`src/rtl/pes_err_pkg.sv`:
```
// Shared widths, FSM state type and error helpers for the adder-tree error monitor.
package pes_err_pkg;

    localparam int unsigned OP_W  = 8;   // operand width
    localparam int unsigned SUM_W = 11;  // exact / approximate sum width (max 2040)
    localparam int unsigned ERR_W = 12;  // signed error width

    typedef enum logic [1:0] {
        IDLE  = 2'd0,
        RUN   = 2'd1,
        DRAIN = 2'd2,
        DONE  = 2'd3
    } state_e;

    // Magnitude of a 12-bit two's-complement error; reachable range fits in 11 bits.
    function automatic logic [SUM_W-1:0] abs_err(input logic [ERR_W-1:0] err);
        return err[ERR_W-1] ? SUM_W'(~err + ERR_W'(1)) : SUM_W'(err);
    endfunction

endpackage

```
`src/rtl/pes_exact_sum.sv`:
```
// Combinational exact sum of the eight 8-bit operands feeding the approximate tree.
module pes_exact_sum
    import pes_err_pkg::*;
(
    input  logic [OP_W-1:0]  i_a0,
    input  logic [OP_W-1:0]  i_a1,
    input  logic [OP_W-1:0]  i_a2,
    input  logic [OP_W-1:0]  i_a3,
    input  logic [OP_W-1:0]  i_b0,
    input  logic [OP_W-1:0]  i_b1,
    input  logic [OP_W-1:0]  i_b2,
    input  logic [OP_W-1:0]  i_b3,
    output logic [SUM_W-1:0] o_sum
);

    // Zero-extend every operand so the full 2040 range is carried.
    always_comb begin
        o_sum = SUM_W'(i_a0) + SUM_W'(i_a1) + SUM_W'(i_a2) + SUM_W'(i_a3)
              + SUM_W'(i_b0) + SUM_W'(i_b1) + SUM_W'(i_b2) + SUM_W'(i_b3);
    end

endmodule

```
`src/rtl/pes_err_mon.sv`:
```
// Error monitor: accepts operand/approximate-sum samples, recomputes the exact sum
// and accumulates error statistics over a programmed run of samples.
module pes_err_mon
    import pes_err_pkg::*;
#(
    parameter int unsigned CNT_W = 16,
    parameter int unsigned ACC_W = 32
) (
    input  logic              clk,
    input  logic              rst,
    input  logic              start,
    input  logic              clear,
    input  logic [CNT_W-1:0]  n_samples,
    input  logic              in_valid,
    output logic              in_ready,
    input  logic [OP_W-1:0]   a0,
    input  logic [OP_W-1:0]   a1,
    input  logic [OP_W-1:0]   a2,
    input  logic [OP_W-1:0]   a3,
    input  logic [OP_W-1:0]   b0,
    input  logic [OP_W-1:0]   b1,
    input  logic [OP_W-1:0]   b2,
    input  logic [OP_W-1:0]   b3,
    input  logic [SUM_W-1:0]  y_apx,
    output logic              busy,
    output logic              done,
    output logic [CNT_W-1:0]  sample_cnt,
    output logic [CNT_W-1:0]  exact_cnt,
    output logic [ACC_W-1:0]  err_sum,
    output logic [SUM_W-1:0]  err_max,
    output logic [ERR_W-1:0]  err_last,
    output logic              ovf
);

    // Wide enough for accumulator plus one error without losing the carry.
    localparam int unsigned SAT_W = ((ACC_W > SUM_W) ? ACC_W : SUM_W) + 1;
    localparam logic [SAT_W-1:0] ACC_MAX = (SAT_W'(1) << ACC_W) - SAT_W'(1);

    state_e            r_state;
    state_e            w_state_nxt;
    logic [CNT_W-1:0]  r_n_lat;
    logic [CNT_W-1:0]  r_acc_cnt;
    logic              w_start_ok;
    logic              w_flush;
    logic              w_xfer;

    logic [SUM_W-1:0]  w_exact;
    logic              r_v1;
    logic [SUM_W-1:0]  r_exact1;
    logic [SUM_W-1:0]  r_y1;
    logic              r_v2;
    logic [ERR_W-1:0]  r_err2;
    logic [ERR_W-1:0]  w_err1;

    logic [CNT_W-1:0]  r_sample_cnt;
    logic [CNT_W-1:0]  r_exact_cnt;
    logic [ACC_W-1:0]  r_err_sum;
    logic [SUM_W-1:0]  r_err_max;
    logic [ERR_W-1:0]  r_err_last;
    logic              r_ovf;

    logic [SUM_W-1:0]  w_abs2;
    logic [SAT_W-1:0]  w_sum_wide;
    logic              w_sat;
    logic [ACC_W-1:0]  w_sum_nxt;

    pes_exact_sum u_exact_sum (
        .i_a0  (a0),
        .i_a1  (a1),
        .i_a2  (a2),
        .i_a3  (a3),
        .i_b0  (b0),
        .i_b1  (b1),
        .i_b2  (b2),
        .i_b3  (b3),
        .o_sum (w_exact)
    );

    // Handshake and control qualifiers; clear overrides start.
    always_comb begin
        in_ready   = (r_state == RUN) && (r_acc_cnt < r_n_lat);
        w_xfer     = in_valid && in_ready;
        w_start_ok = start && !clear && ((r_state == IDLE) || (r_state == DONE));
        w_flush    = clear || w_start_ok;
        busy       = (r_state == RUN);
        done       = (r_state == DONE);
    end

    // Next-state logic.
    always_comb begin
        w_state_nxt = r_state;
        unique case (r_state)
            IDLE, DONE: begin
                if (start) begin
                    w_state_nxt = (n_samples == '0) ? DONE : RUN;
                end
            end
            RUN: begin
                if (r_acc_cnt == r_n_lat) begin
                    w_state_nxt = DRAIN;
                end
            end
            DRAIN: begin
                if (!r_v1 && !r_v2) begin
                    w_state_nxt = DONE;
                end
            end
            default: w_state_nxt = IDLE;
        endcase
        if (clear) begin
            w_state_nxt = IDLE;
        end
    end

    // State register, latched run length and accepted-sample counter.
    always_ff @(posedge clk or posedge rst) begin
        if (rst) begin
            r_state   <= IDLE;
            r_n_lat   <= '0;
            r_acc_cnt <= '0;
        end else begin
            r_state <= w_state_nxt;
            if (w_start_ok) begin
                r_n_lat <= n_samples;
            end
            if (w_flush) begin
                r_acc_cnt <= '0;
            end else if (w_xfer) begin
                r_acc_cnt <= r_acc_cnt + CNT_W'(1);
            end
        end
    end

    // Error of the sample held in stage 1.
    always_comb begin
        w_err1 = {1'b0, r_y1} - {1'b0, r_exact1};
    end

    // Two-stage pipeline; clear/start drop any in-flight samples.
    always_ff @(posedge clk or posedge rst) begin
        if (rst) begin
            r_v1     <= 1'b0;
            r_exact1 <= '0;
            r_y1     <= '0;
            r_v2     <= 1'b0;
            r_err2   <= '0;
        end else begin
            r_v1 <= w_xfer && !w_flush;
            r_v2 <= r_v1 && !w_flush;
            if (w_xfer) begin
                r_exact1 <= w_exact;
                r_y1     <= y_apx;
            end
            if (r_v1) begin
                r_err2 <= w_err1;
            end
        end
    end

    // Saturating accumulation of the stage-2 error magnitude.
    always_comb begin
        w_abs2     = abs_err(r_err2);
        w_sum_wide = SAT_W'(r_err_sum) + SAT_W'(w_abs2);
        w_sat      = (w_sum_wide > ACC_MAX);
        w_sum_nxt  = w_sat ? {ACC_W{1'b1}} : w_sum_wide[ACC_W-1:0];
    end

    // Statistics registers, updated once per sample leaving stage 2.
    always_ff @(posedge clk or posedge rst) begin
        if (rst) begin
            r_sample_cnt <= '0;
            r_exact_cnt  <= '0;
            r_err_sum    <= '0;
            r_err_max    <= '0;
            r_err_last   <= '0;
            r_ovf        <= 1'b0;
        end else if (w_flush) begin
            r_sample_cnt <= '0;
            r_exact_cnt  <= '0;
            r_err_sum    <= '0;
            r_err_max    <= '0;
            r_err_last   <= '0;
            r_ovf        <= 1'b0;
        end else if (r_v2) begin
            r_sample_cnt <= r_sample_cnt + CNT_W'(1);
            if (r_err2 == '0) begin
                r_exact_cnt <= r_exact_cnt + CNT_W'(1);
            end
            r_err_sum <= w_sum_nxt;
            if (w_abs2 > r_err_max) begin
                r_err_max <= w_abs2;
            end
            r_err_last <= r_err2;
            r_ovf      <= r_ovf || w_sat;
        end
    end

    // Output mapping.
    always_comb begin
        sample_cnt = r_sample_cnt;
        exact_cnt  = r_exact_cnt;
        err_sum    = r_err_sum;
        err_max    = r_err_max;
        err_last   = r_err_last;
        ovf        = r_ovf;
    end

endmodule

```
`config.mk`:
```
export PLATFORM = asap7
export DESIGN_NAME = pes_err_mon
export DESIGN_NICKNAME = d
export VERILOG_FILES = /design/src/rtl/pes_err_pkg.sv /design/src/rtl/pes_exact_sum.sv /design/src/rtl/pes_err_mon.sv
export SDC_FILE = /design/constraint.sdc
export NUM_CORES = 1
export LEC_CHECK = 0
export ABC_CLOCK_PERIOD_IN_PS = 1196
export BUFFER_PORTS_ARGS = -buffer_cell BUFx2_ASAP7_75t_R
export CORE_MARGIN = 1
export CORE_UTILIZATION = 40
export CORNER = TC
export CTS_CLUSTER_DIAMETER = 50
export DETAILED_ROUTE_END_ITERATION = 12
export HOLD_SLACK_MARGIN = 5.0
export SLEW_MARGIN = 30
export SYNTH_ARGS = -nofsm -noshare
export SYNTH_HDL_FRONTEND = slang
export SYNTH_SLANG_ARGS = --single-unit
```
`constraint.sdc`:
```
# times in ps, capacitances in fF
create_clock -name clk -period 1196 [get_ports clk]
set_clock_uncertainty 20 [all_clocks]
set_input_delay 239.2 -clock clk [delete_from_list [all_inputs] [get_ports clk]]
set_output_delay 239.2 -clock clk [all_outputs]
set_load 3 [all_outputs]
```
`asap7_excerpts/config.mk`:
```
# Excerpt of asap7/config.mk
# The design's config.mk overrides what is set with ?=.
export DONT_USE_CELLS          = *x1p*_ASAP7* *xp*_ASAP7*
export DONT_USE_CELLS          += SDF* ICG*
export IO_PLACER_H             ?= M4
export IO_PLACER_V             ?= M5
export PLACE_DENSITY ?= 0.60
export MIN_ROUTING_LAYER       ?= M2
export MIN_CLK_ROUTING_LAYER   ?= M4
export MAX_ROUTING_LAYER       ?= M7
```
`asap7_excerpts/tech.lef`:
```
# Excerpt of asap7/lef/asap7_tech_1x_201209.lef
LAYER M1
  TYPE ROUTING ;
  DIRECTION VERTICAL ;
  PITCH 0.036 ;
  WIDTH 0.018 ;
END M1
LAYER M2
  TYPE ROUTING ;
  DIRECTION HORIZONTAL ;
  WIDTH 0.018 ;
  PITCH 0.045 0.036 ;
END M2
LAYER M3
  TYPE ROUTING ;
  DIRECTION VERTICAL ;
  PITCH 0.036 ;
  WIDTH 0.018 ;
END M3
LAYER M4
  TYPE ROUTING ;
  DIRECTION HORIZONTAL ;
  PITCH 0.048 ;
  WIDTH 0.024 ;
END M4
LAYER M5
  TYPE ROUTING ;
  DIRECTION VERTICAL ;
  PITCH 0.048 ;
  WIDTH 0.024 ;
END M5
LAYER M6
  TYPE ROUTING ;
  DIRECTION HORIZONTAL ;
  PITCH 0.064 ;
  WIDTH 0.032 ;
END M6
LAYER M7
  TYPE ROUTING ;
  DIRECTION VERTICAL ;
  PITCH 0.064 ;
  WIDTH 0.032 ;
  TYPE ROUTING ;
  DIRECTION VERTICAL ;
END M7
# Excerpt of asap7/lef/asap7sc7p5t_28_R_1x_220121a.lef
SITE asap7sc7p5t
  CLASS CORE ;
  SIZE 0.054 BY 0.270 ;
END asap7sc7p5t
```
`asap7_excerpts/setRC.tcl`:
```
# Excerpt of asap7/setRC.tcl
# Resistance in kohm and capacitance in fF, per um of wire. Final timing uses extracted values instead.
set_layer_rc -layer M2 -resistance 4.62311E-02 -capacitance 1.84542E-01
set_layer_rc -layer M3 -resistance 3.63251E-02 -capacitance 1.53955E-01
set_layer_rc -layer M4 -resistance 2.03083E-02 -capacitance 1.89434E-01
set_layer_rc -layer M5 -resistance 1.93005E-02 -capacitance 1.71593E-01
set_layer_rc -layer M6 -resistance 1.18619E-02 -capacitance 1.76146E-01
set_layer_rc -layer M7 -resistance 1.25311E-02 -capacitance 1.47030E-01
set_wire_rc -signal -resistance 3.23151E-02 -capacitance 1.73323E-01
set_wire_rc -clock -resistance 5.13971E-02 -capacitance 1.44549E-01
```
`asap7_excerpts/cells.lib`:
```
/* Excerpt of the cell library that the flow read, with its values unchanged. It holds, for a
   selection of cell families, the type with the most instances after synthesis of run 1. Some cells
   of the worst setup path after layout of run 1 are included. Some of that path's arcs have their
   delay table, with only the index points near the path's slews and loads. Of an arc's conditions,
   only those that set its delay on the path are kept. Further tables are examples, with their first
   few index points only. All files have the units and conditions of the first. Other cells,
   attributes and tables are omitted. */
/* asap7/lib/NLDM/asap7sc7p5t_AO_RVT_TT_nldm_211120.lib.gz */
library (asap7sc7p5t_AO_RVT_TT_nldm_211120) {
  delay_model : table_lookup;
  capacitive_load_unit (1,ff);
  leakage_power_unit : "1pW";
  time_unit : "1ps";
  voltage_unit : "1V";
  nom_temperature : 25;
  nom_voltage : 0.7;
  operating_conditions (PVT_0P7V_25C) {
    process : 1;
    temperature : 25;
    voltage : 0.7;
  }
  lu_table_template (delay_template_7x7_x1) {
    variable_1 : input_net_transition;
    variable_2 : total_output_net_capacitance;
  }
  cell (AOI211x1_ASAP7_75t_R) {
    area : 0.17496;
    pin (Y) {
      direction : output;
      function : "(!A1 * !B * !C) + (!A2 * !B * !C)";
      timing () {
        related_pin : "C";
        timing_sense : negative_unate;
        timing_type : combinational;
        when : "(!A1 * A2 * !B)";
        cell_rise (delay_template_7x7_x1) {
          index_1 ("5, 10, 20");
          index_2 ("0.72, 1.44, 2.88");
          values ( \
            "12.1539, 16.4397, 24.8735", \
            "13.4373, 17.7843, 26.2581", \
            "16.3941, 20.7176, 29.0592" \
          );
        }
      }
    }
    pin (A1) {
      direction : input;
      capacitance : 0.821352;
      rise_capacitance : 0.813361;
      fall_capacitance : 0.821352;
    }
    pin (A2) {
      direction : input;
      capacitance : 0.905058;
      rise_capacitance : 0.889274;
      fall_capacitance : 0.905058;
    }
    pin (B) {
      direction : input;
      capacitance : 0.880672;
      rise_capacitance : 0.866963;
      fall_capacitance : 0.880672;
    }
    pin (C) {
      direction : input;
      capacitance : 0.96419;
      rise_capacitance : 0.96419;
      fall_capacitance : 0.96351;
    }
  }
}
/* asap7/lib/NLDM/asap7sc7p5t_INVBUF_RVT_TT_nldm_220122.lib.gz */
library (asap7sc7p5t_INVBUF_RVT_TT_nldm_211120) {
  lu_table_template (delay_template_7x7_x1) {
    variable_1 : input_net_transition;
    variable_2 : total_output_net_capacitance;
  }
  cell (BUFx2_ASAP7_75t_R) {
    area : 0.0729;
    pin (Y) {
      direction : output;
      function : "A";
      timing () {
        related_pin : "A";
        timing_sense : positive_unate;
        timing_type : combinational;
        cell_fall (delay_template_7x7_x1) {
          index_1 ("5, 10");
          index_2 ("1.44, 2.88");
          values ( \
            "18.469, 21.5177", \
            "20.1543, 23.2247" \
          );
        }
      }
    }
    pin (A) {
      direction : input;
      capacitance : 0.534279;
      rise_capacitance : 0.534279;
      fall_capacitance : 0.53423;
    }
  }
  cell (INVx1_ASAP7_75t_R) {
    area : 0.04374;
    leakage_power () {
      value : 51.1588;
    }
    pin (Y) {
      direction : output;
      function : "!A";
      timing () {
        related_pin : "A";
        timing_sense : negative_unate;
        timing_type : combinational;
        cell_rise (delay_template_7x7_x1) {
          index_1 ("20, 40, 80");
          index_2 ("0.72, 1.44, 2.88, 5.76");
          values ( \
            "11.5932, 15.2686, 21.1646, 32.4575", \
            "15.6899, 20.6986, 28.2361, 39.9619", \
            "21.0838, 28.1233, 38.7407, 54.3196" \
          );
        }
      }
    }
    pin (A) {
      direction : input;
      capacitance : 0.619928;
      rise_capacitance : 0.619928;
      fall_capacitance : 0.619647;
    }
  }
}
/* asap7/lib/NLDM/asap7sc7p5t_OA_RVT_TT_nldm_211120.lib.gz */
library (asap7sc7p5t_OA_RVT_TT_nldm_211120) {
  lu_table_template (delay_template_7x7_x1) {
    variable_1 : input_net_transition;
    variable_2 : total_output_net_capacitance;
  }
  cell (OA222x2_ASAP7_75t_R) {
    area : 0.17496;
    pin (Y) {
      direction : output;
      function : "(A1 * B1 * C1) + (A1 * B1 * C2) + (A1 * B2 * C1) + (A1 * B2 * C2) + (A2 * B1 * C1) + (A2 * B1 * C2) + (A2 * B2 * C1) + (A2 * B2 * C2)";
      timing () {
        related_pin : "C2";
        timing_sense : positive_unate;
        timing_type : combinational;
        when : "(A1 * A2 * !B1 * B2 * !C1)";
        cell_fall (delay_template_7x7_x1) {
          index_1 ("20, 40, 80");
          index_2 ("1.44, 2.88");
          values ( \
            "35.7023, 39.6334", \
            "40.911, 44.8401", \
            "49.6074, 53.6981" \
          );
        }
      }
    }
    pin (A1) {
      direction : input;
      capacitance : 0.589071;
      rise_capacitance : 0.588953;
      fall_capacitance : 0.589071;
    }
    pin (A2) {
      direction : input;
      capacitance : 0.54543;
      rise_capacitance : 0.538624;
      fall_capacitance : 0.54543;
    }
    pin (B1) {
      direction : input;
      capacitance : 0.544597;
      rise_capacitance : 0.544597;
      fall_capacitance : 0.538149;
    }
    pin (B2) {
      direction : input;
      capacitance : 0.498912;
      rise_capacitance : 0.497985;
      fall_capacitance : 0.498912;
    }
    pin (C1) {
      direction : input;
      capacitance : 0.548482;
      rise_capacitance : 0.548482;
      fall_capacitance : 0.541228;
    }
    pin (C2) {
      direction : input;
      capacitance : 0.515187;
      rise_capacitance : 0.515187;
      fall_capacitance : 0.514814;
    }
  }
}
/* asap7/lib/NLDM/asap7sc7p5t_SEQ_RVT_TT_nldm_220123.lib */
library (asap7sc7p5t_SEQ_RVT_TT_nldm_220123) {
  power_lut_template (passive_power_template_7x1) {
    variable_1 : input_transition_time;
  }
  cell (DFFASRHQNx1_ASAP7_75t_R) {
    area : 0.37908;
    leakage_power () {
      value : 288.555;
    }
    pin (QN) {
      direction : output;
      function : "IQN";
    }
    pin (CLK) {
      direction : input;
      capacitance : 0.462899;
      rise_capacitance : 0.462899;
      fall_capacitance : 0.461096;
      internal_power () {
        when : "(!D * !RESETN * !SETN * !QN)";
        rise_power (passive_power_template_7x1) {
          index_1 ("5, 10");
          values ( \
            "0.267014, 0.264108" \
          );
        }
      }
    }
    pin (D) {
      direction : input;
      capacitance : 0.561679;
      rise_capacitance : 0.561679;
      fall_capacitance : 0.558755;
    }
    pin (RESETN) {
      direction : input;
      capacitance : 0.73979;
      rise_capacitance : 0.73979;
      fall_capacitance : 0.737324;
    }
    pin (SETN) {
      direction : input;
      capacitance : 1.07945;
      rise_capacitance : 1.07724;
      fall_capacitance : 1.07945;
    }
    ff (IQN,IQNN) {
      clear : "!SETN";
      clocked_on : "CLK";
      next_state : "!D";
      preset : "!RESETN";
    }
  }
}
/* asap7/lib/NLDM/asap7sc7p5t_SIMPLE_RVT_TT_nldm_211120.lib.gz */
library (asap7sc7p5t_SIMPLE_RVT_TT_nldm_211120) {
  lu_table_template (delay_template_7x7_x1) {
    variable_1 : input_net_transition;
    variable_2 : total_output_net_capacitance;
  }
  cell (AND2x2_ASAP7_75t_R) {
    area : 0.08748;
    pin (Y) {
      direction : output;
      function : "(A * B)";
      timing () {
        related_pin : "A";
        timing_sense : positive_unate;
        timing_type : combinational;
        cell_fall (delay_template_7x7_x1) {
          index_1 ("5, 10");
          index_2 ("1.44, 2.88, 5.76");
          values ( \
            "19.9919, 23.1239, 28.4419", \
            "21.725, 24.9537, 30.1952" \
          );
        }
      }
    }
    pin (A) {
      direction : input;
      capacitance : 0.483326;
      rise_capacitance : 0.483326;
      fall_capacitance : 0.470103;
    }
    pin (B) {
      direction : input;
      capacitance : 0.526322;
      rise_capacitance : 0.526025;
      fall_capacitance : 0.526322;
    }
  }
  cell (FAx1_ASAP7_75t_R) {
    area : 0.20412;
    pin (CON) {
      direction : output;
      function : "(!A * !B) + (!A * !CI) + (!B * !CI)";
    }
    pin (SN) {
      direction : output;
      function : "(A * B * !CI) + (A * !B * CI) + (!A * B * CI) + (!A * !B * !CI)";
      timing () {
        related_pin : "CI";
        timing_sense : non_unate;
        timing_type : combinational;
        cell_fall (delay_template_7x7_x1) {
          index_1 ("10, 20, 40, 80");
          index_2 ("1.44, 2.88, 5.76");
          values ( \
            "51.8179, 79.0035, 132.937", \
            "54.6979, 82.2491, 136.04", \
            "60.9557, 88.4718, 142.082", \
            "72.532, 101.212, 154.739" \
          );
        }
      }
    }
    pin (A) {
      direction : input;
      capacitance : 1.82696;
      rise_capacitance : 1.82329;
      fall_capacitance : 1.82696;
    }
    pin (B) {
      direction : input;
      capacitance : 1.99671;
      rise_capacitance : 1.99586;
      fall_capacitance : 1.99671;
    }
    pin (CI) {
      direction : input;
      capacitance : 1.49446;
      rise_capacitance : 1.4923;
      fall_capacitance : 1.49446;
    }
  }
  cell (OR2x2_ASAP7_75t_R) {
    area : 0.08748;
    pin (Y) {
      direction : output;
      function : "(A) + (B)";
      timing () {
        related_pin : "A";
        timing_sense : positive_unate;
        timing_type : combinational;
        cell_fall (delay_template_7x7_x1) {
          index_1 ("5, 10, 20");
          index_2 ("1.44, 2.88, 5.76");
          values ( \
            "23.2918, 26.7255, 32.4017", \
            "24.6665, 28.09, 33.7801", \
            "27.2694, 30.695, 36.3814" \
          );
        }
      }
    }
    pin (A) {
      direction : input;
      capacitance : 0.506717;
      rise_capacitance : 0.495458;
      fall_capacitance : 0.506717;
    }
    pin (B) {
      direction : input;
      capacitance : 0.520764;
      rise_capacitance : 0.520764;
      fall_capacitance : 0.519559;
    }
  }
  cell (XNOR2x2_ASAP7_75t_R) {
    area : 0.16038;
    leakage_power () {
      value : 236.537;
    }
    pin (Y) {
      direction : output;
      function : "(A * B) + (!A * !B)";
    }
    pin (A) {
      direction : input;
      capacitance : 0.972655;
      rise_capacitance : 0.968393;
      fall_capacitance : 0.972655;
    }
    pin (B) {
      direction : input;
      capacitance : 0.940348;
      rise_capacitance : 0.940348;
      fall_capacitance : 0.83577;
    }
  }
}
```
=== Yosys cells after proc, flatten, opt, wreduce, memory -nomap -nowiden ===
Cells that the tools add are included.

* Register bits after elaboration: 158
* Word-level logic and storage cells: 87
* Input port bits: 96

* Bitwise gates (word level): 1
* $lt $le $gt $ge: 3
* Reductions and logical operators: 25
* $add $sub $neg: 13
* Eq/ne operators: 7
* Multiplexer cells: 24

{| class="wikitable"
|+ Operators by type and width
! kind !! count
|-
| 16-bit two-way mux || 7
|-
| 32-bit two-way mux || 3
|-
| 11-bit by 8-bit adder with 11-bit output || 6
|-
| 16-bit by 1-bit adder with 16-bit output (second input constant) || 3
|-
| 11-bit two-way mux || 4
|-
| 32-bit by 11-bit adder with 33-bit output || 1
|-
| 33-bit by 32-bit greater-than comparator with 1-bit output (second input constant) || 1
|-
| 12-bit two-way mux || 2
|-
| 16-bit equality test || 1
|-
| 16-bit logical NOT || 1
|-
| 16-bit less-than comparator || 1
|-
| 12-bit logical NOT || 1
|-
| 11-bit by 11-bit subtractor with 12-bit output || 1
|-
| 11-bit by 1-bit adder with 11-bit output (second input constant) || 1
|-
| 11-bit greater-than comparator || 1
|-
| 11-bit inverter || 1
|-
| 2-bit two-way mux || 5
|-
| 8-bit by 8-bit adder with 9-bit output || 1
|-
| 2-bit nonzero test || 4
|-
| 1-bit logical AND || 7
|-
| 3-bit inequality test (second input constant) || 2
|-
| 2-bit one-hot mux with 3 select lines || 1
|-
| 2-bit equality test (second input constant) || 2
|-
| 1-bit logical NOT || 4
|-
| 8 further kinds || 12
|}

=== Logic depth before layout (Yosys ltp) ===
Gate-level depths: netlist of run 1.

* Word-level depth: 8
* Depth in mapped cells: 20
* Gate-level depth less buffers: 20

=== Hierarchy ===
From an unflattened synthesis of run 1, not the netlist that was laid out.

* Cell total of the unflattened synthesis: 1280
* Area total of the unflattened synthesis: 173.210 µm²

{| class="wikitable"
|+ By module, submodules not included
! module !! times used !! cells each !! area an instance (µm²)
|-
| pes_err_mon || 1 || 1104 || 154.154
|-
| pes_exact_sum || 1 || 176 || 19.056
|}

=== Worst setup path before layout of run 1 ===
Ideal clock, no wire load.

* Kind: input-to-reg
* Start: input a0[0]
* End: register r_exact1[10]
* Stages: 17
* Arrival time: 907.2 ps
* Path slack: 240.2 ps
* Library setup time: 28.6 ps
* Path buffers: 0
* Path through: AND2x2 -> MAJx2 -> AO21x1 -> MAJx2 -> MAJx2 -> XNOR2x2 -> FAx1 -> FAx1 -> FAx1 -> INVx1 -> FAx1 -> AO22x1 -> OA222x2 -> AO221x1 -> OR2x2 -> OA211x2 -> AOI211x1

* Word-level cells in the longest chain between the ends: 7

{| class="wikitable"
|+ RTL lines
! element !! line !! RTL
|-
| start, declared || pes_err_mon.sv:16 || <nowiki>input logic [OP_W-1:0] a0,</nowiki>
|-
| 8-bit by 8-bit adder with 9-bit output || pes_exact_sum.sv:18 || <nowiki>o_sum = SUM_W'(i_a0) + SUM_W'(i_a1) + SUM_W'(i_a2) + SUM_W'(i_a3)</nowiki>
|-
| 11-bit by 8-bit adder with 11-bit output (2 in a row) || pes_exact_sum.sv:18 ||
|-
| 11-bit by 8-bit adder with 11-bit output (4 in a row) || pes_exact_sum.sv:19 || <nowiki>+ SUM_W'(i_b0) + SUM_W'(i_b1) + SUM_W'(i_b2) + SUM_W'(i_b3);</nowiki>
|-
| end signal, assigned || pes_err_mon.sv:151 || <nowiki>r_exact1 <= w_exact;</nowiki>
|-
| end, declared || pes_err_mon.sv:49 || <nowiki>logic [SUM_W-1:0] r_exact1;</nowiki>
|}

Every way passes these cells.
A chain may end at the register's enable or synchronous reset.

=== Worst setup path after layout of run 1 ===
Same ends and word-level chain as after synthesis.

=== Use of the excerpt's cells after synthesis of run 1 ===
{| class="wikitable"
|+ Instances and area
! cell !! count !! area of all instances (µm²)
|-
| INVx1 || 201 || 8.792
|-
| DFFASRHQNx1 || 158 || 59.895
|-
| XNOR2x2 || 87 || 13.953
|-
| BUFx2 || 45 || 3.280
|-
| FAx1 || 44 || 8.981
|-
| AND2x2 || 43 || 3.762
|-
| OR2x2 || 31 || 2.712
|-
| AOI211x1 || 10 || 1.750
|-
| OA222x2 || 3 || 0.525
|-
| other types (36) || 549 || 60.594
|-
| all cells || 1171 || 164.244
|}

=== Slew, load and delay along the final worst setup path of run 1 ===
With extracted wires. A load is pins plus wire; the timer also models wire resistance, so a delay can differ from the table's value at that load.

* Kind: input-to-reg
* Arrival at the input port: 239.2 ps

{| class="wikitable"
|+ Arc by arc
! cell !! arc !! edge in and out !! wire delay to the input (ps) !! input transition (ps) !! load capacitance (fF) !! arc delay (ps)
|-
| BUFx2 || A -> Y || fall -> fall || 0.0 || 0.1 || 1.52 || 17.0
|-
| AND2x2 || A -> Y || fall -> fall || 0.1 || 9.9 || 2.85 || 24.7
|-
| MAJx2 || C -> Y || fall -> fall || 0.2 || 14.7 || 0.63 || 28.1
|-
| AO21x1 || A2 -> Y || fall -> fall || 0.0 || 9.4 || 2.15 || 25.6
|-
| MAJx2 || C -> Y || fall -> fall || 0.2 || 19.7 || 1.21 || 30.9
|-
| MAJx2 || C -> Y || fall -> fall || 0.1 || 11.4 || 2.08 || 30.6
|-
| XNOR2x2 || A -> Y || fall -> rise || 0.1 || 14.7 || 1.56 || 31.7
|-
| FAx1 || CI -> SN || rise -> fall || 0.1 || 13.0 || 2.06 || 64.2
|-
| FAx1 || B -> SN || fall -> fall || 0.1 || 64.8 || 2.04 || 80.0
|-
| FAx1 || B -> CON || fall -> rise || 0.1 || 64.5 || 0.70 || 37.0
|-
| FAx1 || CON -> SN || rise -> fall || 0.0 || 45.0 || 0.71 || 18.9
|-
| INVx1 || A -> Y || fall -> rise || 0.0 || 32.3 || 1.52 || 19.0
|-
| FAx1 || CI -> SN || rise -> fall || 0.1 || 21.9 || 4.76 || 116.0
|-
| AO22x1 || B2 -> Y || fall -> fall || 0.5 || 141.3 || 1.77 || 57.4
|-
| OA222x2 || C2 -> Y || fall -> fall || 0.1 || 21.4 || 0.74 || 34.2
|-
| AO221x1 || C -> Y || fall -> fall || 0.1 || 13.6 || 1.21 || 33.9
|-
| OR2x2 || A -> Y || fall -> fall || 0.1 || 17.2 || 0.44 || 24.2
|-
| OA211x2 || B -> Y || fall -> fall || 0.0 || 8.2 || 1.01 || 35.0
|-
| AOI211x1 || C -> Y || fall -> rise || 0.1 || 13.8 || 0.64 || 14.0
|}

* Arrival time: 963.8 ps
* Required time: 1232.2 ps
* Path slack: 268.5 ps

==> impl_metrics.env, run 1 <==
export IMPL_status="complete, no violations"
export IMPL_setup_worst_path_start="a0[0]"
export IMPL_r2r_cells=11
export IMPL_grt_pass1_vias=10680
export IMPL_fp_dieH_um=22.3
export IMPL_cts_setup_buffers=0
export IMPL_crit_path_start_kind="primary input"
export IMPL_layout_cells_most_common="INVx1"
export IMPL_required_ps=1232
export IMPL_design_area_um2=192
export IMPL_die_x_um=22.3
export IMPL_finalNetCount=1635
export IMPL_setup_violations=0
export IMPL_cp_end_kind="flop"
export IMPL_cts_resized=0
export IMPL_firstDrtPassIters=4
export IMPL_finalHoldViolations=0
export IMPL_hold_path_class="reg -> reg"
export IMPL_path_cells="BUFx2, AND2x2, MAJx2, AO21x1, MAJx2, MAJx2, XNOR2x2, FAx1, FAx1, FAx1, INVx1, FAx1, AO22x1, OA222x2, AO221x1, OR2x2, OA211x2, AOI211x1"
export IMPL_ios=187
export IMPL_tritoncts="built"
export IMPL_vias=11424
export IMPL_ant_nets=0
export IMPL_synth_cell_types=45
export IMPL_drc_errors=0
export IMPL_clk_latency_ps=88
export IMPL_arrival_ps=964
export IMPL_utilization_pct=47.6
export IMPL_path_clk_slew_ps=17
export IMPL_cap_viol_max_count=0
export IMPL_max_stage_delay_ps=116
export IMPL_synth_flop_cell="DFFASRHQNx1"
export IMPL_initial_core_util_pct=40.7
export IMPL_postPlaceCellArea_um2=186
export IMPL_critPathBufInv=2
export IMPL_worstMarginPinSlew_ps=224
export IMPL_core_um2=404
export IMPL_ys_ff_latch=158
export IMPL_overflow=0
export IMPL_p_leak_nw=138
export IMPL_power_density_nw_per_um2=4040
export IMPL_rows=74
export IMPL_area_growth_pct=17.0
export IMPL_cpMostUsedCell="FAx1"
export IMPL_ctsLongestPathBuffers=2
export IMPL_cp_endpoint="r_exact1[10]$_DFFE_PP0P_"
export IMPL_dpl_hpwl_um=2590
export IMPL_die_area_um2=496
export IMPL_power_mw=0.776
export IMPL_tns_ps=0
export IMPL_synth_area_um2=164
export IMPL_clock_fmax_mhz=1080
export IMPL_portBuffers=186
export IMPL_fin_ws_ps=268
export IMPL_ys_seq_area_share_pct=36.5
export IMPL_fin_crit_ps=928
export IMPL_cts_sinks=158
export IMPL_rsz0062_at_grt="false"
export IMPL_grt_usage_pct=8.29
export IMPL_yosys_warnings=1
export IMPL_max_slew_margin_pct=30.1
export IMPL_h_tree_depth=4
export IMPL_dr_first_iter_drc_count=256
export IMPL_cts_made_buffers=17
export IMPL_crit_type="in -> reg"
export IMPL_gp_congestion=0.534
export IMPL_grt_pass1_wl_um=5390
export IMPL_async_flop_share_pct=100
export IMPL_regToRegStartpoint="r_err2[11]$_DFFE_PP0P_"
export IMPL_cp_depth=18
export IMPL_syn_area_per_cell_um2=0.140
export IMPL_r2r_end="err_sum[1]$_DFFE_PP0P_"
export IMPL_slew_viol_final=0
export IMPL_grt_max_degree=96
export IMPL_wl_per_cell_um=2.05
export IMPL_path_max_fanout=5
export IMPL_root_buffer="BUFx4"
export IMPL_viasPerCell=6.90
export IMPL_irDropWorstVdd_mv=1.69
export IMPL_post_route_period_util_pct=77.6
export IMPL_antenna_cells=0
export IMPL_cp_slowest_cell="FAx1"
export IMPL_crit_family="adder cells"
export IMPL_synthCells=1171
export IMPL_drive_above_1_share_pct=36.3
export IMPL_place_ws_ps=183
export IMPL_rrSetupSlack_ps=599
export IMPL_layout_common_cells="INVx1, BUFx2, DFFASRHQNx1, TIEHIx1"
export IMPL_holdBufCountCts=0
export IMPL_routed_wl_um=3400
## how the worst min path moves through the flow
stage | from | depth (start not counted) | end
after global routing | err_last[0]$_DFFE_PP0P_ | 1 | err_last[0]$_DFFE_PP0P_
after detailed placement | err_last[0]$_DFFE_PP0P_ | 1 | err_last[0]$_DFFE_PP0P_
after global placement | err_last[0]$_DFFE_PP0P_ | 1 | err_last[0]$_DFFE_PP0P_
after floorplan | err_last[0]$_DFFE_PP0P_ | 1 | err_last[0]$_DFFE_PP0P_
final | err_last[0]$_DFFE_PP0P_ | 1 | err_last[0]$_DFFE_PP0P_
after CTS | err_last[0]$_DFFE_PP0P_ | 1 | err_last[0]$_DFFE_PP0P_
## through the flow
step	hold slack, ps	std cells
5_1_grt	48.6	1656
2_1_floorplan	42.3	1328
3_3_place_gp	46.0	1620
6_report	45.3	1656
4_1_cts	45.9	1652
3_5_place_dp	45.7	1620
## final cells by class
cell class                      instances  area [um^2]
Fill cell                            2138          211
Multi-Input combinational cell        762         91.8
Sequential cell                       158         59.9
Timing Repair Buffer                  197         14.8
Inverter                              201         8.84
Tie cell                              158         6.91
Clock buffer                           23         4.40
Tap cell                              148         4.32
Clock inverter                          9         1.27
## cells by family after synthesis
| logic type | count (synthesis) | synth area share [%] |
|---|---|---|
| compound gates | 238 | 18.3 |
| xor+xnor | 105 | 10.3 |
| fa+ha+maj | 75 | 7.94 |
| buf+inv | 250 | 7.62 |
| flops | 158 | 36.5 |
| other cells | 1 | 0.0266 |
| simple gates | 344 | 19.4 |
## state kept, by name, indices dropped and copies added (netlist names), 2 cells and up
signal / count
r_exact1: 11
exact_cnt: 16
err_sum: 32
r_y1: 11
r_acc_cnt: 16
r_state: 2
r_n_lat: 16
r_err2: 12
sample_cnt: 16
err_max: 11
err_last: 12
## synth_stat cells, drive strengths merged, types with 3 or more instances
cell type	count	share of area (%)
OA22	3	0.27
OR3	39	2.1
OAI21	20	1.4
XOR2	17	1.7
OA211	24	1.7
AO22	11	0.88
NOR2	37	2.0
OR2	31	1.7
AND4	7	0.43
AOI21	10	0.71
NAND3	8	0.78
INV	201	5.4
BUF	49	2.3
FA	44	5.5
AND3	60	3.2
OAI22	3	0.27
XNOR2	88	8.6
NAND2	87	4.6
AO32	20	1.4
AND2	44	2.4
OR5	11	0.78
MAJ	31	2.5
AOI211	10	1.1
AND5	5	0.46
AOI221	6	0.75
AO31	15	2.1
OA222	3	0.32
DFFASRHQN	158	36
OR4	13	0.81
OA21	55	3.4
AO21	40	2.1
AO221	10	0.89
## worst register-to-register path: stages (launching register included)
cell and delay [ps]:
DFFASRHQNx1 133, AO31x2 68, XOR2x2 35, AO32x1 31, AO31x2 28, AO31x2 26
AO21x1 32, AO22x1 49, BUFx6f 32, BUFx6f 28, AND2x2 51, AO221x1 46
## routing by layer
layer  part of all wire, %  track usage [%]  wire length (um)  up-vias
M3                      48             16.1              1640      585
M4                     8.3             2.66               282      110
M6                       0                0                 0        0
M5                     3.4             2.52               117        2
M1                       -                -                 -     4305
M2                      40             19.5              1350     6422
M7                       0                0                 0        -
## report_power, final
group          leakage [nW]  switching, mW  internal [mW]
combinational           106          0.207          0.246
sequential             24.5         0.0377          0.142
clock                  7.52         0.0646         0.0793
total                   138          0.309          0.467
Power figures use the tool's default switching activity.
==> run 2, diff against run 1 <==
- ABC_CLOCK_PERIOD_IN_PS: 1196 -> 870
- clock period: 1196 -> 870 ps (I/O delays scaled with it)
==> run 2 against run 1 <==
Combinational power grew 46%. Utilization up 0.56 points. Global-route usage about the same. Sequential power increased by 37%. Via count rose by 0.35%. Count of clock-buffer cells in the layout grew 3. Critical path depth increased by 2. Largest cell class unchanged.
==> impl_metrics.env, run 2 (synthesis results as in run 1) <==
export IMPL_status="complete, no violations"
export IMPL_post_route_period_util_pct=94.5
export IMPL_grt_usage_pct=8.30
export IMPL_clock_fmax_mhz=1220
export IMPL_path_cells="BUFx2, AND2x2, FAx1, INVx1, AO221x1, BUFx3, AOI21x1, OR2x2, FAx1, FAx1, FAx1, INVx1, FAx1, MAJx2, MAJx2, OA221x2, OA21x2, XNOR2x2, XOR2x2, OA21x2"
export IMPL_intPower_mw=0.685
export IMPL_min_to="err_last[0]$_DFFE_PP0P_"
export IMPL_holdBufCountCts=0
export IMPL_drive_above_1_share_pct=37.1
export IMPL_cts_sinks=158
export IMPL_portBuffers=186
export IMPL_dr_first_iter_drc_count=286
export IMPL_wl_m2_um=1360
export IMPL_r2r_cells=11
export IMPL_worstMarginPinSlew_ps=194
export IMPL_p_switching_mw=0.429
export IMPL_cpMostUsedCell="FAx1"
export IMPL_antenna_cells=0
export IMPL_gp_congestion=0.537
export IMPL_ff_latch_area_um2=59.9
export IMPL_drc_errors=0
export IMPL_rrSetupSlack_ps=270
export IMPL_cp_slowest_cell="FAx1"
export IMPL_viasPerCell=6.84
export IMPL_irDropWorstVdd_mv=2.24
export IMPL_root_buffer="BUFx4"
export IMPL_path_clk_slew_ps=15
export IMPL_crit_type="in -> reg"
export IMPL_die_area_um2=496
export IMPL_min_from="err_last[0]$_DFFE_PP0P_"
export IMPL_grt_max_degree=104
export IMPL_required_ps=912
export IMPL_crit_path_start_kind="primary input"
export IMPL_max_stage_delay_ps=94
export IMPL_finalHoldViolations=0
export IMPL_multi_input_area_um2=91.8
export IMPL_ios=187
export IMPL_wl_m4_um=250
export IMPL_setup_violations=0
export IMPL_slew_viol_final=0
export IMPL_cp_end_kind="flop"
export IMPL_tritoncts="built"
export IMPL_switching_share_pct=38.5
export IMPL_fin_crit_ps=822
export IMPL_die_x_um=22.3
export IMPL_hold_path_class="reg -> reg"
export IMPL_area_growth_pct=18.4
export IMPL_fill_cells=2189
export IMPL_routed_wl_um=3360
export IMPL_route_m3_wl_um=1630
export IMPL_rsz0062_at_grt="false"
export IMPL_overflow=0
export IMPL_finalNetCount=1655
export IMPL_cts_made_buffers=17
export IMPL_utilization_pct=48.2
export IMPL_wl_per_cell_um=2.00
export IMPL_min_path_cells=1
export IMPL_fp_dieH_um=22.3
export IMPL_pwr_share_seq_pct=22.2
export IMPL_p_leak_nw=142
export IMPL_r2r_end="err_sum[7]$_DFFE_PP0P_"
export IMPL_h_tree_depth=4
export IMPL_grt_pass1_wl_um=5410
export IMPL_max_slew_margin_pct=39.4
export IMPL_cts_resized=0
export IMPL_vias=11464
export IMPL_rows=74
export IMPL_core_um2=404
export IMPL_clk_latency_ps=89
export IMPL_path_max_fanout=5
export IMPL_arrival_ps=864
export IMPL_initial_core_util_pct=40.7
export IMPL_topRoutingLayerUsed="M5"
export IMPL_ant_nets=0
export IMPL_dpl_hpwl_um=2570
export IMPL_regToRegStartpoint="r_err2[11]$_DFFE_PP0P_"
export IMPL_layout_cells_most_common="INVx1"
export IMPL_layout_common_cells="INVx1, BUFx2, DFFASRHQNx1, TIEHIx1"
export IMPL_power_density_nw_per_um2=5730
export IMPL_cap_viol_max_count=0
export IMPL_critPathBufInv=4
export IMPL_ctsLongestPathBuffers=2
export IMPL_firstDrtPassIters=4
export IMPL_clockPowerShare_pct=18.4
export IMPL_grt_pass1_vias=10808
export IMPL_crit_family="adder cells"
export IMPL_largest_reg_flops=32
export IMPL_cts_setup_buffers=0
export IMPL_p_comb_share_pct=59.4
export IMPL_tns_ps=0
==> run 2: cell types whose count changed in the layout (fill, tap and decap cells not counted) <==
cell,delta
BUFx10,+3
BUFx24,+2
BUFx3,+18
CKINVDCx5p33,-2
INVx3,+1
INVx4,+1
INVx5,-3
==> run 2: worst register-to-register path, stage delays in order (launching register included) <==
cell         delay [ps]
DFFASRHQNx1         134
AO31x2               69
XOR2x2               34
AO32x1               31
AO31x2               28
AO31x2               27
AO21x1               33
AO22x1               53
BUFx6f               34
BUFx6f               25
AND2x2               51
AO221x1              44
==> run 2: worst max-delay path by stage <==
stage / depth (start not counted) / startpoint / slack, ps / end
after floorplan: 17 / a0[0] / 0.03 / r_exact1[10]$_DFFE_PP0P_
after global placement: 20 / a0[0] / -26 / r_exact1[9]$_DFFE_PP0P_
after detailed placement: 20 / a0[0] / -40 / r_exact1[9]$_DFFE_PP0P_
after CTS: 20 / a0[0] / 47 / r_exact1[9]$_DFFE_PP0P_
after global routing: 20 / a0[0] / 22 / r_exact1[9]$_DFFE_PP0P_
final: 20 / a0[0] / 48 / r_exact1[9]$_DFFE_PP0P_
==> run 2: through the flow <==
stage                     hold slack, ps  setup WS [ps]  area (um^2)  power (mW)  cells
after floorplan                     42.3         0.0331          171       0.822   1328
after global placement              45.9          -26.5          188       0.912   1638
after detailed placement            46.5          -40.2          188       0.916   1638
after CTS                           46.7           47.3          193        1.12   1670
after global routing                50.5           22.5          195        1.16   1676
final                               45.3           48.2          195        1.11   1676
==> run 2: metal layers <==
metal  global-route usage (%)  vias up
M7                          0        -
M5                       2.69        0
M2                       19.1     6481
M4                       2.72      114
M6                          0        0
M3                       16.2      526
M1                          -     4343
==> run 2: area by class of cell <==
class	count	area share, %
Multi-Input combinational cell	762	47.2
Sequential cell	158	30.8
Timing Repair Buffer	217	8.87
Inverter	201	4.54
Tie cell	158	3.55
Clock buffer	26	2.58
Tap cell	148	2.22
Clock inverter	6	0.247
==> run 2: power by group through the flow <==
stage | combinational (mW) | clock (mW) | sequential [mW]
floorplan | 0.598 | 0 | 0.225
global placement | 0.660 | 0 | 0.252
detailed placement | 0.664 | 0 | 0.252
CTS | 0.665 | 0.209 | 0.248
global route | 0.695 | 0.216 | 0.251
finish | 0.662 | 0.205 | 0.247
==> run 3, diff against run 2 <==
- ABC_CLOCK_PERIOD_IN_PS: 870 -> 910
- clock period: 870 -> 910 ps (I/O delays scaled with it)
==> run 3 against run 2 <==
Hold slack barely moved. Sequential cell count did not move. Via count fell by 0.30%. Wire length rose by 0.51%. Count of clock-buffer cells in the layout fell by 7. Global-route usage rose by 0.073 points. Utilization fell by 0.12 points. Critical path type unchanged. Largest cell class unchanged. Largest power group unchanged.
==> impl_metrics.env, run 3 (synthesis results as in run 1) <==
export IMPL_slew_viol_final=0
export IMPL_cts_setup_buffers=0
export IMPL_wl_per_cell_um=2.02
export IMPL_fp_dieH_um=22.3
export IMPL_grt_pass1_wl_um=5480
export IMPL_crit_path_start_kind="primary input"
export IMPL_dp_cells=1632
export IMPL_arrival_ps=908
export IMPL_finalNetCount=1649
export IMPL_largest_reg_flops=32
export IMPL_die_x_um=22.3
export IMPL_gp_congestion=0.539
export IMPL_worstMarginPinSlew_ps=184
export IMPL_crit_family="adder cells"
export IMPL_cap_viol_max_count=0
export IMPL_drc_errors=0
export IMPL_dr_first_iter_drc_count=237
export IMPL_status="complete, no violations"
export IMPL_dpl_hpwl_um=2600
export IMPL_cpMostUsedCell="FAx1"
export IMPL_overflow=0
export IMPL_clk_latency_ps=87
export IMPL_grt_usage_pct=8.37
export IMPL_hold_path_class="reg -> reg"
export IMPL_portBuffers=186
export IMPL_power_density_nw_per_um2=5340
export IMPL_ios=187
export IMPL_critPathBufInv=2
export IMPL_stdcell_count=1670
export IMPL_p_leak_nw=140
export IMPL_routed_wl_um=3370
export IMPL_path_clk_slew_ps=17
export IMPL_area_growth_pct=18.1
export IMPL_h_tree_depth=4
export IMPL_cp_end_kind="flop"
export IMPL_rsz0062_at_grt="false"
export IMPL_viasPerCell=6.84
export IMPL_cts_resized=0
export IMPL_crit_type="in -> reg"
export IMPL_grt_max_degree=113
export IMPL_cts_sinks=158
export IMPL_tritoncts="built"
export IMPL_layout_common_cells="INVx1, BUFx2, DFFASRHQNx1, TIEHIx1"
export IMPL_grt_pass1_vias=10818
export IMPL_clock_fmax_mhz=1150
export IMPL_cp_slowest_cell="FAx1"
export IMPL_fin_crit_ps=870
export IMPL_post_route_period_util_pct=95.6
export IMPL_irDropWorstVdd_mv=2.10
export IMPL_vias=11430
export IMPL_path_cells="BUFx2, AND2x2, MAJx2, AO21x1, MAJx2, MAJx2, XNOR2x2, FAx1, FAx1, FAx1, INVx1, FAx1, AO22x1, OA222x2, AO221x1, OR2x2, OA211x2, AOI211x1"
export IMPL_firstDrtPassIters=3
export IMPL_finalHoldViolations=0
export IMPL_max_slew_margin_pct=42.4
export IMPL_whs_ps=45.3
export IMPL_die_area_um2=496
export IMPL_ant_nets=0
export IMPL_layout_cells_most_common="INVx1"
export IMPL_drive_above_1_share_pct=36.9
export IMPL_root_buffer="BUFx4"
export IMPL_max_stage_delay_ps=118
export IMPL_core_um2=404
export IMPL_antenna_cells=0
export IMPL_setup_violations=0
export IMPL_rows=74
export IMPL_cts_made_buffers=17
export IMPL_initial_core_util_pct=40.7
export IMPL_utilization_pct=48.1
export IMPL_path_max_fanout=5
export IMPL_holdBufCountCts=0
export IMPL_required_ps=948
export IMPL_ctsLongestPathBuffers=2
run 3: cell types whose count changed in the layout (fill, tap and decap cells not counted):
| cell | change |
|---|---|
| BUFx10 | -6 |
| BUFx3 | -6 |
| BUFx8 | -1 |
| CKINVDCx5p33 | +1 |
| CKINVDCx6p67 | +2 |
| INVx3 | -1 |
| INVx4 | +2 |
| INVx5 | +1 |
| INVx6 | +2 |
run 3: layout make-up:
cell class / instances / area, um^2
Clock inverter: 13 / 1.94
Fill cell: 2122 / 209
Tap cell: 148 / 4.32
Tie cell: 158 / 6.91
Inverter: 201 / 8.84
Timing Repair Buffer: 211 / 16.7
Clock buffer: 19 / 3.62
Multi-Input combinational cell: 762 / 91.8
Sequential cell: 158 / 59.9
run 3: path summary, 6_finish.rpt:
check	start	slack (ps)	cells after the start	end
max in group asynchronous	rst	600	5	r_n_lat[0]$_DFFE_PP0P_
min in group asynchronous	rst	89	2	exact_cnt[15]$_DFFE_PP0P_
setup reg to reg	r_err2[11]$_DFFE_PP0P_	304	11	err_sum[7]$_DFFE_PP0P_
setup / recovery	a0[0]	40	18	r_exact1[10]$_DFFE_PP0P_
hold reg to reg	err_last[0]$_DFFE_PP0P_	45	1	err_last[0]$_DFFE_PP0P_
hold / removal	err_last[0]$_DFFE_PP0P_	45	1	err_last[0]$_DFFE_PP0P_
run 3: worst register-to-register path, stage by stage (launching register included):
cell	delay (ps)
DFFASRHQNx1	135
AO31x2	67
XOR2x2	34
AO32x1	32
AO31x2	28
AO31x2	26
AO21x1	33
AO22x1	55
BUFx6f	34
BUFx6f	26
AND2x2	53
AO221x1	43
run 3: routing by layer:
metal | part of all wire [%] | wire length, um | GRT usage [%]
M7 | 0 | 0 | 0
M6 | 0 | 0 | 0
M5 | 3.0 | 102 | 2.28
M4 | 7.4 | 248 | 2.45
M3 | 49 | 1640 | 16.4
M2 | 41 | 1380 | 19.9
run 3: metrics by stage:
| step | setup TNS, ps | setup slack [ps] | instance area (um^2) | power (mW) |
|---|---|---|---|---|
| after floorplan | 0 | 11.4 | 171 | 0.786 |
| after global placement | -96.3 | -39.1 | 187 | 0.859 |
| after detailed placement | -127 | -48.9 | 187 | 0.864 |
| after CTS | 0 | 41.5 | 193 | 1.04 |
| after global routing | 0 | 12.9 | 194 | 1.08 |
| final | 0 | 40.0 | 194 | 1.04 |
run 3: where the power goes:
part           internal, mW  switching, mW
sequential            0.186         0.0498
combinational         0.344          0.277
clock                0.0899         0.0889
total                 0.620          0.416
